$ cat src/rtl/sd_buf_sched_if.sv
// Handshake bundle between the ping-pong buffer scheduler and its three stages
// (SD read fill, OTP XOR, SD write drain).
interface sd_buf_sched_if #(
  parameter int BLK_CNT_W = 20
);
  logic                 iabort;
  logic                 ifill_req;
  logic                 ifill_done;
  logic                 ixor_req;
  logic                 ixor_done;
  logic                 idrain_req;
  logic                 idrain_done;
  logic                 ofill_start;
  logic                 ofill_bank;
  logic                 oxor_start;
  logic                 oxor_bank;
  logic                 odrain_start;
  logic                 odrain_bank;
  logic                 oempty;
  logic                 ofull;
  logic                 oerr;
  logic [BLK_CNT_W-1:0] oblk_cnt;

  modport master (
    output iabort, ifill_req, ifill_done, ixor_req, ixor_done, idrain_req, idrain_done,
    input  ofill_start, ofill_bank, oxor_start, oxor_bank, odrain_start, odrain_bank,
    input  oempty, ofull, oerr, oblk_cnt
  );

  modport slave (
    input  iabort, ifill_req, ifill_done, ixor_req, ixor_done, idrain_req, idrain_done,
    output ofill_start, ofill_bank, oxor_start, oxor_bank, odrain_start, odrain_bank,
    output oempty, ofull, oerr, oblk_cnt
  );
endinterface

$ cat src/rtl/sd_buf_sched.sv
// Ping-pong scheduler for two 512-byte block buffers: each bank cycles
// FREE -> FILL -> FULL -> XOR -> READY -> DRAIN -> FREE, with the stages served in bank order.
module sd_buf_sched #(
  parameter int BLK_CNT_W = 20
) (
  input logic           iclk,
  input logic           irst,
  sd_buf_sched_if.slave bus
);

  typedef enum logic [2:0] {
    BANK_FREE  = 3'd0,
    BANK_FILL  = 3'd1,
    BANK_FULL  = 3'd2,
    BANK_XOR   = 3'd3,
    BANK_READY = 3'd4,
    BANK_DRAIN = 3'd5
  } bank_state_t;

  localparam int NSTAGE = 3;

  bank_state_t          bank_q [2];
  bank_state_t          bank_d [2];
  logic [NSTAGE-1:0]    busy_q, busy_d;
  logic [NSTAGE-1:0]    ptr_q, ptr_d;
  logic [NSTAGE-1:0]    sel_q, sel_d;
  logic [NSTAGE-1:0]    start_q, start_d;
  logic [NSTAGE-1:0]    grant;
  logic [NSTAGE-1:0]    req;
  logic [NSTAGE-1:0]    done;
  logic                 err_q, err_d;
  logic [BLK_CNT_W-1:0] cnt_q, cnt_d;

  // Stage index 0 = fill, 1 = xor, 2 = drain.
  function automatic bank_state_t wait_state(input int s);
    case (s)
      0:       return BANK_FREE;
      1:       return BANK_FULL;
      default: return BANK_READY;
    endcase
  endfunction

  function automatic bank_state_t run_state(input int s);
    case (s)
      0:       return BANK_FILL;
      1:       return BANK_XOR;
      default: return BANK_DRAIN;
    endcase
  endfunction

  function automatic bank_state_t after_state(input int s);
    case (s)
      0:       return BANK_FULL;
      1:       return BANK_READY;
      default: return BANK_FREE;
    endcase
  endfunction

  assign req  = {bus.idrain_req, bus.ixor_req, bus.ifill_req};
  assign done = {bus.idrain_done, bus.ixor_done, bus.ifill_done};

  always_ff @(posedge iclk) begin
    if (irst) begin
      bank_q[0] <= BANK_FREE;
      bank_q[1] <= BANK_FREE;
      busy_q    <= '0;
      ptr_q     <= '0;
      sel_q     <= '0;
      start_q   <= '0;
      err_q     <= 1'b0;
      cnt_q     <= '0;
    end else begin
      bank_q    <= bank_d;
      busy_q    <= busy_d;
      ptr_q     <= ptr_d;
      sel_q     <= sel_d;
      start_q   <= start_d;
      err_q     <= err_d;
      cnt_q     <= cnt_d;
    end
  end

  // Stages never target the same bank in one cycle: the eligible and active states are disjoint.
  always_comb begin
    bank_d  = bank_q;
    busy_d  = busy_q;
    ptr_d   = ptr_q;
    sel_d   = sel_q;
    start_d = '0;
    err_d   = err_q;
    cnt_d   = cnt_q;
    grant   = '0;

    for (int s = 0; s < NSTAGE; s++) begin
      grant[s] = !busy_q[s] && req[s] && (bank_q[ptr_q[s]] == wait_state(s));

      if (done[s]) begin
        if (busy_q[s]) begin
          bank_d[ptr_q[s]] = after_state(s);
          busy_d[s]        = 1'b0;
          ptr_d[s]         = ~ptr_q[s];
        end else begin
          err_d = 1'b1;
        end
      end

      if (grant[s]) begin
        bank_d[ptr_q[s]] = run_state(s);
        busy_d[s]        = 1'b1;
        sel_d[s]         = ptr_q[s];
        start_d[s]       = 1'b1;
      end
    end

    if (done[2] && busy_q[2]) begin
      cnt_d = cnt_q + 1'b1;
    end

    // Abort wins over everything else but keeps the block count and the last bank indices.
    if (bus.iabort) begin
      bank_d[0] = BANK_FREE;
      bank_d[1] = BANK_FREE;
      busy_d    = '0;
      ptr_d     = '0;
      start_d   = '0;
      err_d     = 1'b0;
    end
  end

  assign bus.ofill_start  = start_q[0];
  assign bus.oxor_start   = start_q[1];
  assign bus.odrain_start = start_q[2];
  assign bus.ofill_bank   = sel_q[0];
  assign bus.oxor_bank    = sel_q[1];
  assign bus.odrain_bank  = sel_q[2];
  assign bus.oempty       = (bank_q[0] == BANK_FREE) && (bank_q[1] == BANK_FREE);
  assign bus.ofull        = (bank_q[0] != BANK_FREE) && (bank_q[1] != BANK_FREE);
  assign bus.oerr         = err_q;
  assign bus.oblk_cnt     = cnt_q;

endmodule

$ cat src/flat_wrapper.sv
// flat-port wrapper written by rule: the top's interface ports become plain ports
module sd_buf_sched_flat 
#(
  parameter int BLK_CNT_W = 20
)
  (iclk, irst, bus_iabort, bus_ifill_req, bus_ifill_done, bus_ixor_req, bus_ixor_done, bus_idrain_req, bus_idrain_done, bus_ofill_start, bus_ofill_bank, bus_oxor_start, bus_oxor_bank, bus_odrain_start, bus_odrain_bank, bus_oempty, bus_ofull, bus_oerr, bus_oblk_cnt);
  sd_buf_sched_if #(.BLK_CNT_W(BLK_CNT_W)) bus_i ();
  input logic iclk;
  input logic irst;
  input wire logic [$bits(bus_i.iabort)-1:0] bus_iabort;
  input wire logic [$bits(bus_i.ifill_req)-1:0] bus_ifill_req;
  input wire logic [$bits(bus_i.ifill_done)-1:0] bus_ifill_done;
  input wire logic [$bits(bus_i.ixor_req)-1:0] bus_ixor_req;
  input wire logic [$bits(bus_i.ixor_done)-1:0] bus_ixor_done;
  input wire logic [$bits(bus_i.idrain_req)-1:0] bus_idrain_req;
  input wire logic [$bits(bus_i.idrain_done)-1:0] bus_idrain_done;
  output wire logic [$bits(bus_i.ofill_start)-1:0] bus_ofill_start;
  output wire logic [$bits(bus_i.ofill_bank)-1:0] bus_ofill_bank;
  output wire logic [$bits(bus_i.oxor_start)-1:0] bus_oxor_start;
  output wire logic [$bits(bus_i.oxor_bank)-1:0] bus_oxor_bank;
  output wire logic [$bits(bus_i.odrain_start)-1:0] bus_odrain_start;
  output wire logic [$bits(bus_i.odrain_bank)-1:0] bus_odrain_bank;
  output wire logic [$bits(bus_i.oempty)-1:0] bus_oempty;
  output wire logic [$bits(bus_i.ofull)-1:0] bus_ofull;
  output wire logic [$bits(bus_i.oerr)-1:0] bus_oerr;
  output wire logic [$bits(bus_i.oblk_cnt)-1:0] bus_oblk_cnt;
  assign bus_i.iabort = bus_iabort;
  assign bus_i.ifill_req = bus_ifill_req;
  assign bus_i.ifill_done = bus_ifill_done;
  assign bus_i.ixor_req = bus_ixor_req;
  assign bus_i.ixor_done = bus_ixor_done;
  assign bus_i.idrain_req = bus_idrain_req;
  assign bus_i.idrain_done = bus_idrain_done;
  assign bus_ofill_start = bus_i.ofill_start;
  assign bus_ofill_bank = bus_i.ofill_bank;
  assign bus_oxor_start = bus_i.oxor_start;
  assign bus_oxor_bank = bus_i.oxor_bank;
  assign bus_odrain_start = bus_i.odrain_start;
  assign bus_odrain_bank = bus_i.odrain_bank;
  assign bus_oempty = bus_i.oempty;
  assign bus_ofull = bus_i.ofull;
  assign bus_oerr = bus_i.oerr;
  assign bus_oblk_cnt = bus_i.oblk_cnt;
  sd_buf_sched #(.BLK_CNT_W(BLK_CNT_W)) u_core (.iclk(iclk), .irst(irst), .bus(bus_i));
endmodule
$ cat config.mk
export PLATFORM = asap7
export DESIGN_NAME = sd_buf_sched_flat
export DESIGN_NICKNAME = d
export VERILOG_FILES = /design/src/rtl/sd_buf_sched_if.sv /design/src/rtl/sd_buf_sched.sv /design/src/flat_wrapper.sv
export SDC_FILE = /design/constraint.sdc
export NUM_CORES = 1
export LEC_CHECK = 0
export BUFFER_PORTS_ARGS = -buffer_cell BUFx2_ASAP7_75t_R
export CAP_MARGIN = 20
export CELL_PAD_IN_SITES_DETAIL_PLACEMENT = 1
export CELL_PAD_IN_SITES_GLOBAL_PLACEMENT = 2
export CORE_ASPECT_RATIO = 1.1
export CORE_UTILIZATION = 35
export CORNER = TC
export CTS_CLUSTER_SIZE = 16
export DETAILED_ROUTE_END_ITERATION = 10
export PLACE_DENSITY = 0.81
export REMOVE_ABC_BUFFERS = 1
export SYNTH_ARGS = -nofsm -noshare
export SYNTH_HDL_FRONTEND = slang
export SYNTH_SLANG_ARGS = --single-unit
$ cat constraint.sdc
# times in ps, capacitances in fF
create_clock -name iclk -period 575 [get_ports iclk]
set_input_delay 57.5 -clock iclk [delete_from_list [all_inputs] [get_ports iclk]]
set_output_delay 57.5 -clock iclk [all_outputs]
set_load 5 [all_outputs]
==> results of run 1 <==
[report_power, final]
part	switching, mW	total [mW]	internal, mW	leakage, nW
clock	0.0260	0.0453	0.0193	0.784
sequential	0.000552	0.0808	0.0802	8.55
combinational	0.00499	0.00837	0.00336	20.5
total	0.0315	0.134	0.103	29.8
[routing by layer]
| layer | part of all wire [%] | GRT usage, % | vias to the layer above |
|---|---|---|---|
| M1 | - | - | 817 |
| M2 | 43 | 12.0 | 1003 |
| M3 | 49 | 11.5 | 63 |
| M4 | 4.7 | 2.03 | 21 |
| M5 | 3.2 | 1.57 | 0 |
| M6 | 0 | 0 | 0 |
| M7 | 0 | 0 | - |
[state kept, by name, indices dropped and copies added (netlist names)]
name and flops:
u_core.bank_q 6, u_core.ptr_q 3, u_core.busy_q 3, u_core.bus.oerr 1, u_core.start_q 3, u_core.sel_q 3, u_core.bus.oblk_cnt 20
[worst max-delay path: cells and delay by family, from the launching register on]
kind / cells / cell delay (ps)
AND/OR/NAND/NOR: 4 / 198
flip-flops: 1 / 76
AO/OA/AOI/OAI: 1 / 18
[cells by family after synthesis]
logic type | after synthesis | synth area share (%)
AND/OR/NAND/NOR | 95 | 32.3
buffers and inverters | 48 | 8.34
flip-flops | 39 | 42.3
AO/OA/AOI/OAI | 35 | 14.1
XOR/XNOR | 5 | 2.98
[through the flow]
stage	hold WS (ps)	instances	setup WS, ps	total power, mW
after floorplan	53.2	217	284	0.0899
after detailed placement	57.5	320	272	0.0929
final	17.0	327	268	0.134
after global placement	57.0	320	277	0.0929
after global routing	14.3	327	257	0.138
after CTS	16.0	327	270	0.135
[path summary, 6_finish.rpt]
check,start,end,slack [ps],depth (start not counted)
worst max register to register,u_core.bus.oblk_cnt[7]$_SDFFE_PP0P_,u_core.bus.oblk_cnt[19]$_SDFFE_PP0P_,268,5
worst min-delay path,irst,u_core.sel_q[1]$_SDFFE_PP0P_,17,2
worst max-delay path,u_core.bus.oblk_cnt[7]$_SDFFE_PP0P_,u_core.bus.oblk_cnt[19]$_SDFFE_PP0P_,268,5
worst min register to register,u_core.bus.oblk_cnt[10]$_SDFFE_PP0P_,u_core.bus.oblk_cnt[10]$_SDFFE_PP0P_,56,1
[placed cells by master, fill, tap and decap left out]
master    instances
BUFx2            42
OR4x1             4
AOI21x1           5
OR2x2             7
OA21x2            6
BUFx10            1
NAND2x1          15
AND2x2            7
OA211x2           5
DFFHQNx1         39
AO32x1            1
XNOR2x2           5
BUFx4f            1
AOI211x1          1
INVx1            43
AND4x1            7
OR4x2             3
OR3x1            16
AND3x1           22
NOR2x1            9
OR5x1             4
AO22x1            1
OAI21x1           7
AO21x1            9
AND3x2            1
[area by class of cell]
| cell class | count | share of cell area [%] |
|---|---|---|
| well taps | 66 | 6.04 |
| clock buffers | 7 | 2.15 |
| multi-input cells | 135 | 41.7 |
| repair buffers | 37 | 8.47 |
| inverters | 43 | 5.90 |
| flip-flops and latches | 39 | 35.7 |
==> results.md, run 1 <==
- Core area: 74.1 µm²
- Hold Buf Count CTS: 0
- CTS Root Cell: BUFx2
- Share of cells above drive strength 1: 29.9%
- Total negative slack: 0 ps
- Number of global-route vias before repair: 1931
- M3 wire length: 247 µm
- Maximum root-to-sink buffer count: 2
- Die Area: 116 µm²
- Worst path max stage delay: 76 ps
- Mean Syn Cell Area: 0.121 µm²
- Final max-slew violation count: 0
- Worst EP arrival: 347 ps
- CP Class: flip-flop to flip-flop
- Layout area overhead: 18.4%
- M2 WL: 218 µm
- Design area: 31.9 µm²
- Inserted Diodes: 0
- Congestion Overflow GR: 0
- Fin nets: 270
- CP required: 615 ps
- PortBufs: 37
- Initial DRC Count: 42
- Clock skew: 5.39 ps
- Final period utilization: 53.4%
- Slew @ Worst Pin: 160 ps
- DRC Markers: 0
- Status: finished clean
- Static leakage: 29.8 nW
- Routed wl M4: 24 µm
- Most common cell in the netlist: INVx1
- Final wirelength: 507 µm
- Type of the worst min-delay path: input port to flip-flop
- Max-cap violations: 0
- First-pass detailed-route iteration total: 3
- GRT Total Usage: 5.58%
- HPWL Detailed: 394 µm
- Fmax: 3.26 GHz
- Cell taking the most area after synthesis: DFFHQNx1
- Setup bufs post-CTS: 0
- Boundary Pins: 38
- GP Congestion: 0.515
- Vias after detailed routing: 1904
- First-pass GRT wire length: 851 µm
- Routed WL per cell: 1.55 µm
- DP Area: 31.2 µm²
- Filler cells: 516
- RSZ-0062 raised after global routing: no
- TritonCTS buffer count: 5
- Starting Density: 36.3%
- Setup crit end kind: flip-flop
- Core Rows: 33
- Syn Std Cell Area: 26.9 µm²
- Final hold vios: 0
- Ys async rst share: 0%
- Number of synthesis warnings: 1
- Die Height: 11.2 µm
- Max FO, Critical Path: 6
- Mapped Cells: 222
- Worst skew pair latency: 53 ps
- Area of the multi-input gates: 13.3 µm²
- Netlist cell types: 23
- H-Tree Depth: 2
- Slowest CP cell: DFFHQNx1
- Top FF cell, synth: DFFHQNx1
- Clock transition at path regs: 37 ps
- Clock sink count: 39
- CTS tree: done
- # setup viols final: 0
- Post-route antenna net violation count: 0
- Vias per cell: 5.82
- Crit-path cells: OR4x1, OR4x2, OR5x1, OAI21x1, AND3x2
- Largest net degree at the start of global routing: 22
- Critical Path Source Type: flip-flop
- Post-layout minimum cycle time: 307 ps
- FF/Latch Area: 11.4 µm²
- Fin util: 43.0%
- Register area share after synthesis: 42.3%
- Synth top area cells: DFFHQNx1, AND3x1, INVx1, OR3x1, NAND2x1
- Peak supply drop: 0.934 mV
- Max-slew headroom: 50.0%
- Die width: 10.4 µm
- Flops & latches, synth: 39
- Post-synth top cells: INVx1, DFFHQNx1, AND3x1, OR3x1, NAND2x1
- Cts repair resizes: 0
- Power Dens Cells: 4220 nW/µm²
- Post-synth top area share: 42.3%
(Power assumes the default switching activity.)
==> run 2, diff against run 1 <==
- CORE_UTILIZATION: 35 -> 32
- PLACE_DENSITY: 0.81 -> 0.78
- clock period: 575 -> 270 ps (I/O delays scaled with it)
==> run 2 against run 1 <==
  * Flip-flop and latch count unchanged
  * Non-clock buffer count up 22
  * First-iteration DRC count up 17%
  * Register-to-register slack worse by 270 ps
  * Wire length up 4.3%
  * Clock-buffer cell count up 1
  * Critical path depth unchanged
  * Worst hold slack worse by 15 ps
  * Final cell count up 8.3%
==> results.md, run 2 (synthesized netlist as in run 1, its figures left out) <==
- Core Rows: 35
- # setup viols final: 0
- M2 WL: 205 µm
- DRC Markers: 0
- Inserted Diodes: 0
- Status: finished clean
- Fin nets: 292
- Type of the worst min-delay path: input port to flip-flop
- Starting Density: 32.8%
- Share of cells above drive strength 1: 35.6%
- Largest net degree at the start of global routing: 14
- CP Class: flip-flop to flip-flop
- Most common cell after layout, fill and taps aside: BUFx2
- Slew @ Worst Pin: 93.3 ps
- Max-cap violations: 0
- CTS Root Cell: BUFx2
- First-pass GRT wire length: 887 µm
- Area of the multi-input gates: 13.3 µm²
- Final max-slew violation count: 0
- Initial DRC Count: 49
- HPWL Detailed: 426 µm
- RSZ-0062 raised after global routing: yes
- Max FO, Critical Path: 6
- Final hold vios: 0
- Layout area overhead: 26.8%
- Maximum root-to-sink buffer count: 2
- Boundary Pins: 38
- Core area: 82.2 µm²
- Place WS: 0.128 ps
- Routed WL per cell: 1.49 µm
- Setup crit end kind: flip-flop
- Die Area: 125 µm²
- Largest register FFs: 20
- Congestion Overflow GR: 0
- Vias after detailed routing: 2059
- GRT Total Usage: 5.45%
- Final wirelength: 529 µm
- Worst EP arrival: 315 ps
- Routed wl M4: 34 µm
- Filler cells: 574
- M3 wire length: 269 µm
- CTS tree: done
- Most frequent cells in the layout: BUFx2, INVx1, DFFHQNx1, AND3x1, BUFx3
- Post-route antenna net violation count: 0
- Max-slew headroom: 70.9%
- Static leakage: 34.0 nW
- TritonCTS buffer count: 5
- CP required: 316 ps
- Vias per cell: 5.82
- Critical Path Source Type: flip-flop
- DP Cell Count: 342
- FF/Latch Area: 11.4 µm²
- Power Dens Cells: 9220 nW/µm²
- Fmax: 3.72 GHz
- Number of global-route vias before repair: 2090
- Clock transition at path regs: 39 ps
- First-pass detailed-route iteration total: 2
- Clock skew: 5.53 ps
- GP Congestion: 0.522
- Worst skew pair latency: 54 ps
- Non-Filler Instances: 354
- H-Tree Depth: 2
- Die width: 10.7 µm
- Peak supply drop: 2.88 mV
- PortBufs: 37
- Die Height: 11.6 µm
- Final period utilization: 99.6%
- Final setup margin: 1.09 ps
- Clock sink count: 39
- Post-layout minimum cycle time: 269 ps
-- run 2: path summary, 6_finish.rpt --
path                            cells after the start                                  from                                   end  slack, ps
worst max-delay path                                5  u_core.bus.oblk_cnt[10]$_SDFFE_PP0P_  u_core.bus.oblk_cnt[19]$_SDFFE_PP0P_          1
worst min-delay path                                3                         bus_ixor_done         u_core.busy_q[1]$_SDFFE_PP0P_          2
worst min register to register                      1          u_core.sel_q[1]$_SDFFE_PP0P_          u_core.sel_q[1]$_SDFFE_PP0P_         56
worst max register to register                      5  u_core.bus.oblk_cnt[10]$_SDFFE_PP0P_  u_core.bus.oblk_cnt[19]$_SDFFE_PP0P_          1
-- run 2: power by group --
part / switching, mW / internal, mW
Combinational: 0.0109 / 0.00867
Clock: 0.0578 / 0.0653
Sequential: 0.00117 / 0.171
-- run 2: metrics by stage --
| step | cell area [µm²] | hold WS [ps] | util (%) | TNS, ps | total power [mW] |
|---|---|---|---|---|---|
| after global routing | 34.1 | 1.53 | 41.5 | -9.10 | 0.322 |
| after global placement | 32.9 | 49.1 | 40.0 | 0 | 0.199 |
| final | 34.1 | 2.39 | 41.5 | 0 | 0.315 |
| after CTS | 34.1 | 1.49 | 41.5 | 0 | 0.318 |
| after detailed placement | 32.9 | 49.0 | 40.0 | 0 | 0.199 |
| after floorplan | 26.6 | 22.7 | - | -30.4 | 0.191 |
-- run 2: area by class of cell --
type | instances | area share (%)
clock buffer | 8 | 2.86
multi-input combinational | 135 | 39.0
inverter | 43 | 5.51
timing repair buffer | 59 | 13.4
sequential | 39 | 33.3
tap | 70 | 5.98
-- run 2: worst max-delay path: stages (launching register included) --
cell and delay [ps]:
DFFHQNx1 60, OR4x1 44, OR4x2 55, OR5x1 56
OAI21x1 15, AND3x2 30
-- run 2: metal layers --
layer / share of wire, % / up-vias / global-route usage, %
M6: 0 / 0 / 0
M5: 4.0 / 0 / 1.60
M1: - / 862 / -
M7: 0 / - / 0
M2: 39 / 1106 / 10.9
M3: 51 / 67 / 11.8
M4: 6.4 / 24 / 2.02
-- run 2: what timing repair did --
action / in CTS / in global routing
setup endpoints to repair: 0 / 3
hold endpoints to repair: 4 / 0
gates resized for setup: 0 / 0
setup buffers: 0 / 0
hold buffers: 4 / 0
==> run 3, diff against run 2 <==
- RECOVER_POWER: default -> 100
==> run 3 against run 2 <==
  * Clock skew is essentially flat
  * Largest cell class unchanged
  * Sequential power is essentially flat
  * Highest routed layer unchanged
  * First-iteration DRC count shrank 18%
  * Critical path depth is the same
  * Sequential share of layout area grew 0.16 points
  * Core utilization shrank 0.20 points
  * Final cell count is the same
  * Flip-flop and latch count is the same
  * Total power is essentially flat
==> results.md, run 3 (synthesized netlist as in run 1, its figures left out) <==
- Core area: 82.2 µm²
- Final max-slew violation count: 0
- Congestion Overflow GR: 0
- Hold Path Depth: 3
- Inserted Diodes: 0
- Initial DRC Count: 40
- CTS Root Cell: BUFx2
- Die Height: 11.6 µm
- Core Rows: 35
- DRC Markers: 0
- TritonCTS buffer count: 5
- Starting Density: 32.8%
- Worst Min Path Start: bus_ixor_done
- Worst skew pair latency: 54 ps
- H-Tree Depth: 2
- Die width: 10.7 µm
- CTS tree: done
- FF-to-FF setup slack: 1 ps
- GRT Total Usage: 5.45%
- Final period utilization: 99.6%
- Die Area: 125 µm²
- Total negative slack: 0 ps
- Worst Hold End: u_core.busy_q[1]$_SDFFE_PP0P_
- Clock sink count: 39
- Critical Path Source Type: flip-flop
- Final setup margin: 1.17 ps
- PortBufs: 37
- CP required: 316 ps
- Most frequent cells in the layout: BUFx2, INVx1, DFFHQNx1, AND3x1, OR3x1
- Boundary Pins: 38
- CP Class: flip-flop to flip-flop
- FF/Latch Area: 11.4 µm²
- Layout area overhead: 26.2%
- Crit-path cells: OR4x1, OR4x2, OR5x1, OAI21x1, AND3x2
- Non-Filler Instances: 354
- Post-route antenna net violation count: 0
- Status: finished clean
- Slew @ Worst Pin: 93.5 ps
- Setup crit end kind: flip-flop
- # setup viols final: 0
- Vias after detailed routing: 2045
- Max FO, Critical Path: 6
- Maximum root-to-sink buffer count: 2
- Final hold vios: 0
- Vias per cell: 5.78
- Filler cells: 577
- Clock skew: 5.49 ps
- Worst EP arrival: 315 ps
- Max-slew headroom: 70.8%
- HPWL Detailed: 426 µm
- Max-cap violations: 0
- Final wirelength: 528 µm
- Slowest CP cell: DFFHQNx1
- M2 WL: 203 µm
- RSZ-0062 raised after global routing: yes
- First-pass GRT wire length: 887 µm
- Most common cell after layout, fill and taps aside: BUFx2
- Place WS: 0.128 ps
- Share of cells above drive strength 1: 35.6%
- Routed wl M4: 34 µm
- R2R depth: 5
- Fin nets: 292
- First-pass detailed-route iteration total: 2
- Post-layout minimum cycle time: 269 ps
- Type of the worst min-delay path: input port to flip-flop
- Largest net degree at the start of global routing: 14
- GP Congestion: 0.522
- FF-to-FF End: u_core.bus.oblk_cnt[19]$_SDFFE_PP0P_
- Power Dens Cells: 9260 nW/µm²
- Peak supply drop: 2.88 mV
- Setup bufs post-CTS: 0
- Fmax: 3.72 GHz
- Reg2reg start: u_core.bus.oblk_cnt[10]$_SDFFE_PP0P_
- Clock transition at path regs: 39 ps
- Static leakage: 33.3 nW
- Worst path max stage delay: 60 ps
- Top layer in use: M5
- Routed WL per cell: 1.49 µm
- Largest register FFs: 20
- Number of global-route vias before repair: 2090
- Cts repair resizes: 0
- M3 wire length: 268 µm
- DP Cell Count: 342
- Hold WS: 2.82 ps
- Area of the multi-input gates: 13.3 µm²
run 3: changes by cell type in the layout (fill, tap and decap cells not counted):
cell / delta
BUFx2: +11
BUFx3: -11
run 3: worst max-delay path: cells and delay by family, from the launching register on:
kind	cells	cell delay (ps)
simple gates	4	185
compound gates	1	15
flops	1	60
run 3: layout make-up:
cell class	count	share of cell area, %
Multi-Input combinational cell	135	39.1
Sequential cell	39	33.5
Timing Repair Buffer	59	13.0
Tap cell	70	6.01
Inverter	43	5.54
Clock buffer	8	2.88
run 3: worst max path at each step:
| stage | start | endpoint | cells after the start |
|---|---|---|---|
| global placement | u_core.bus.oblk_cnt[10]$_SDFFE_PP0P_ | u_core.bus.oblk_cnt[19]$_SDFFE_PP0P_ | 5 |
| finish | u_core.bus.oblk_cnt[10]$_SDFFE_PP0P_ | u_core.bus.oblk_cnt[19]$_SDFFE_PP0P_ | 5 |
| global route | u_core.bus.oblk_cnt[10]$_SDFFE_PP0P_ | u_core.bus.oblk_cnt[19]$_SDFFE_PP0P_ | 5 |
| CTS | u_core.bus.oblk_cnt[10]$_SDFFE_PP0P_ | u_core.bus.oblk_cnt[19]$_SDFFE_PP0P_ | 5 |
| detailed placement | u_core.bus.oblk_cnt[10]$_SDFFE_PP0P_ | u_core.bus.oblk_cnt[19]$_SDFFE_PP0P_ | 5 |
| floorplan | u_core.bus.oblk_cnt[7]$_SDFFE_PP0P_ | u_core.bus.oblk_cnt[19]$_SDFFE_PP0P_ | 5 |
run 3: what timing repair did:
| action | 4_1_cts | 5_1_grt |
|---|---|---|
| endpoints found under the hold margin | 4 | 0 |
| setup endpoints to repair | 0 | 3 |
| hold buffers | 4 | 0 |
run 3: report_power, final:
| part | switching [mW] | total, mW | leakage (nW) | internal (mW) |
|---|---|---|---|---|
| sequential | 0.00117 | 0.172 | 8.55 | 0.171 |
| combinational | 0.0109 | 0.0196 | 23.4 | 0.00867 |
| clock | 0.0576 | 0.123 | 1.26 | 0.0653 |
run 3: layer usage:
metal	vias up	global-route usage [%]
M4	24	2.02
M3	65	11.8
M2	1094	10.9
M7	-	0
M1	862	-
M5	0	1.60
M6	0	0
run 3: per-stage QoR:
step	total power [mW]	area (µm²)	utilization [%]
6_report	0.314	34.0	41.3
5_1_grt	0.322	34.0	41.3
4_1_cts	0.318	34.1	41.5
3_5_place_dp	0.199	32.9	40.0
3_3_place_gp	0.199	32.9	40.0
2_1_floorplan	0.191	26.6	-
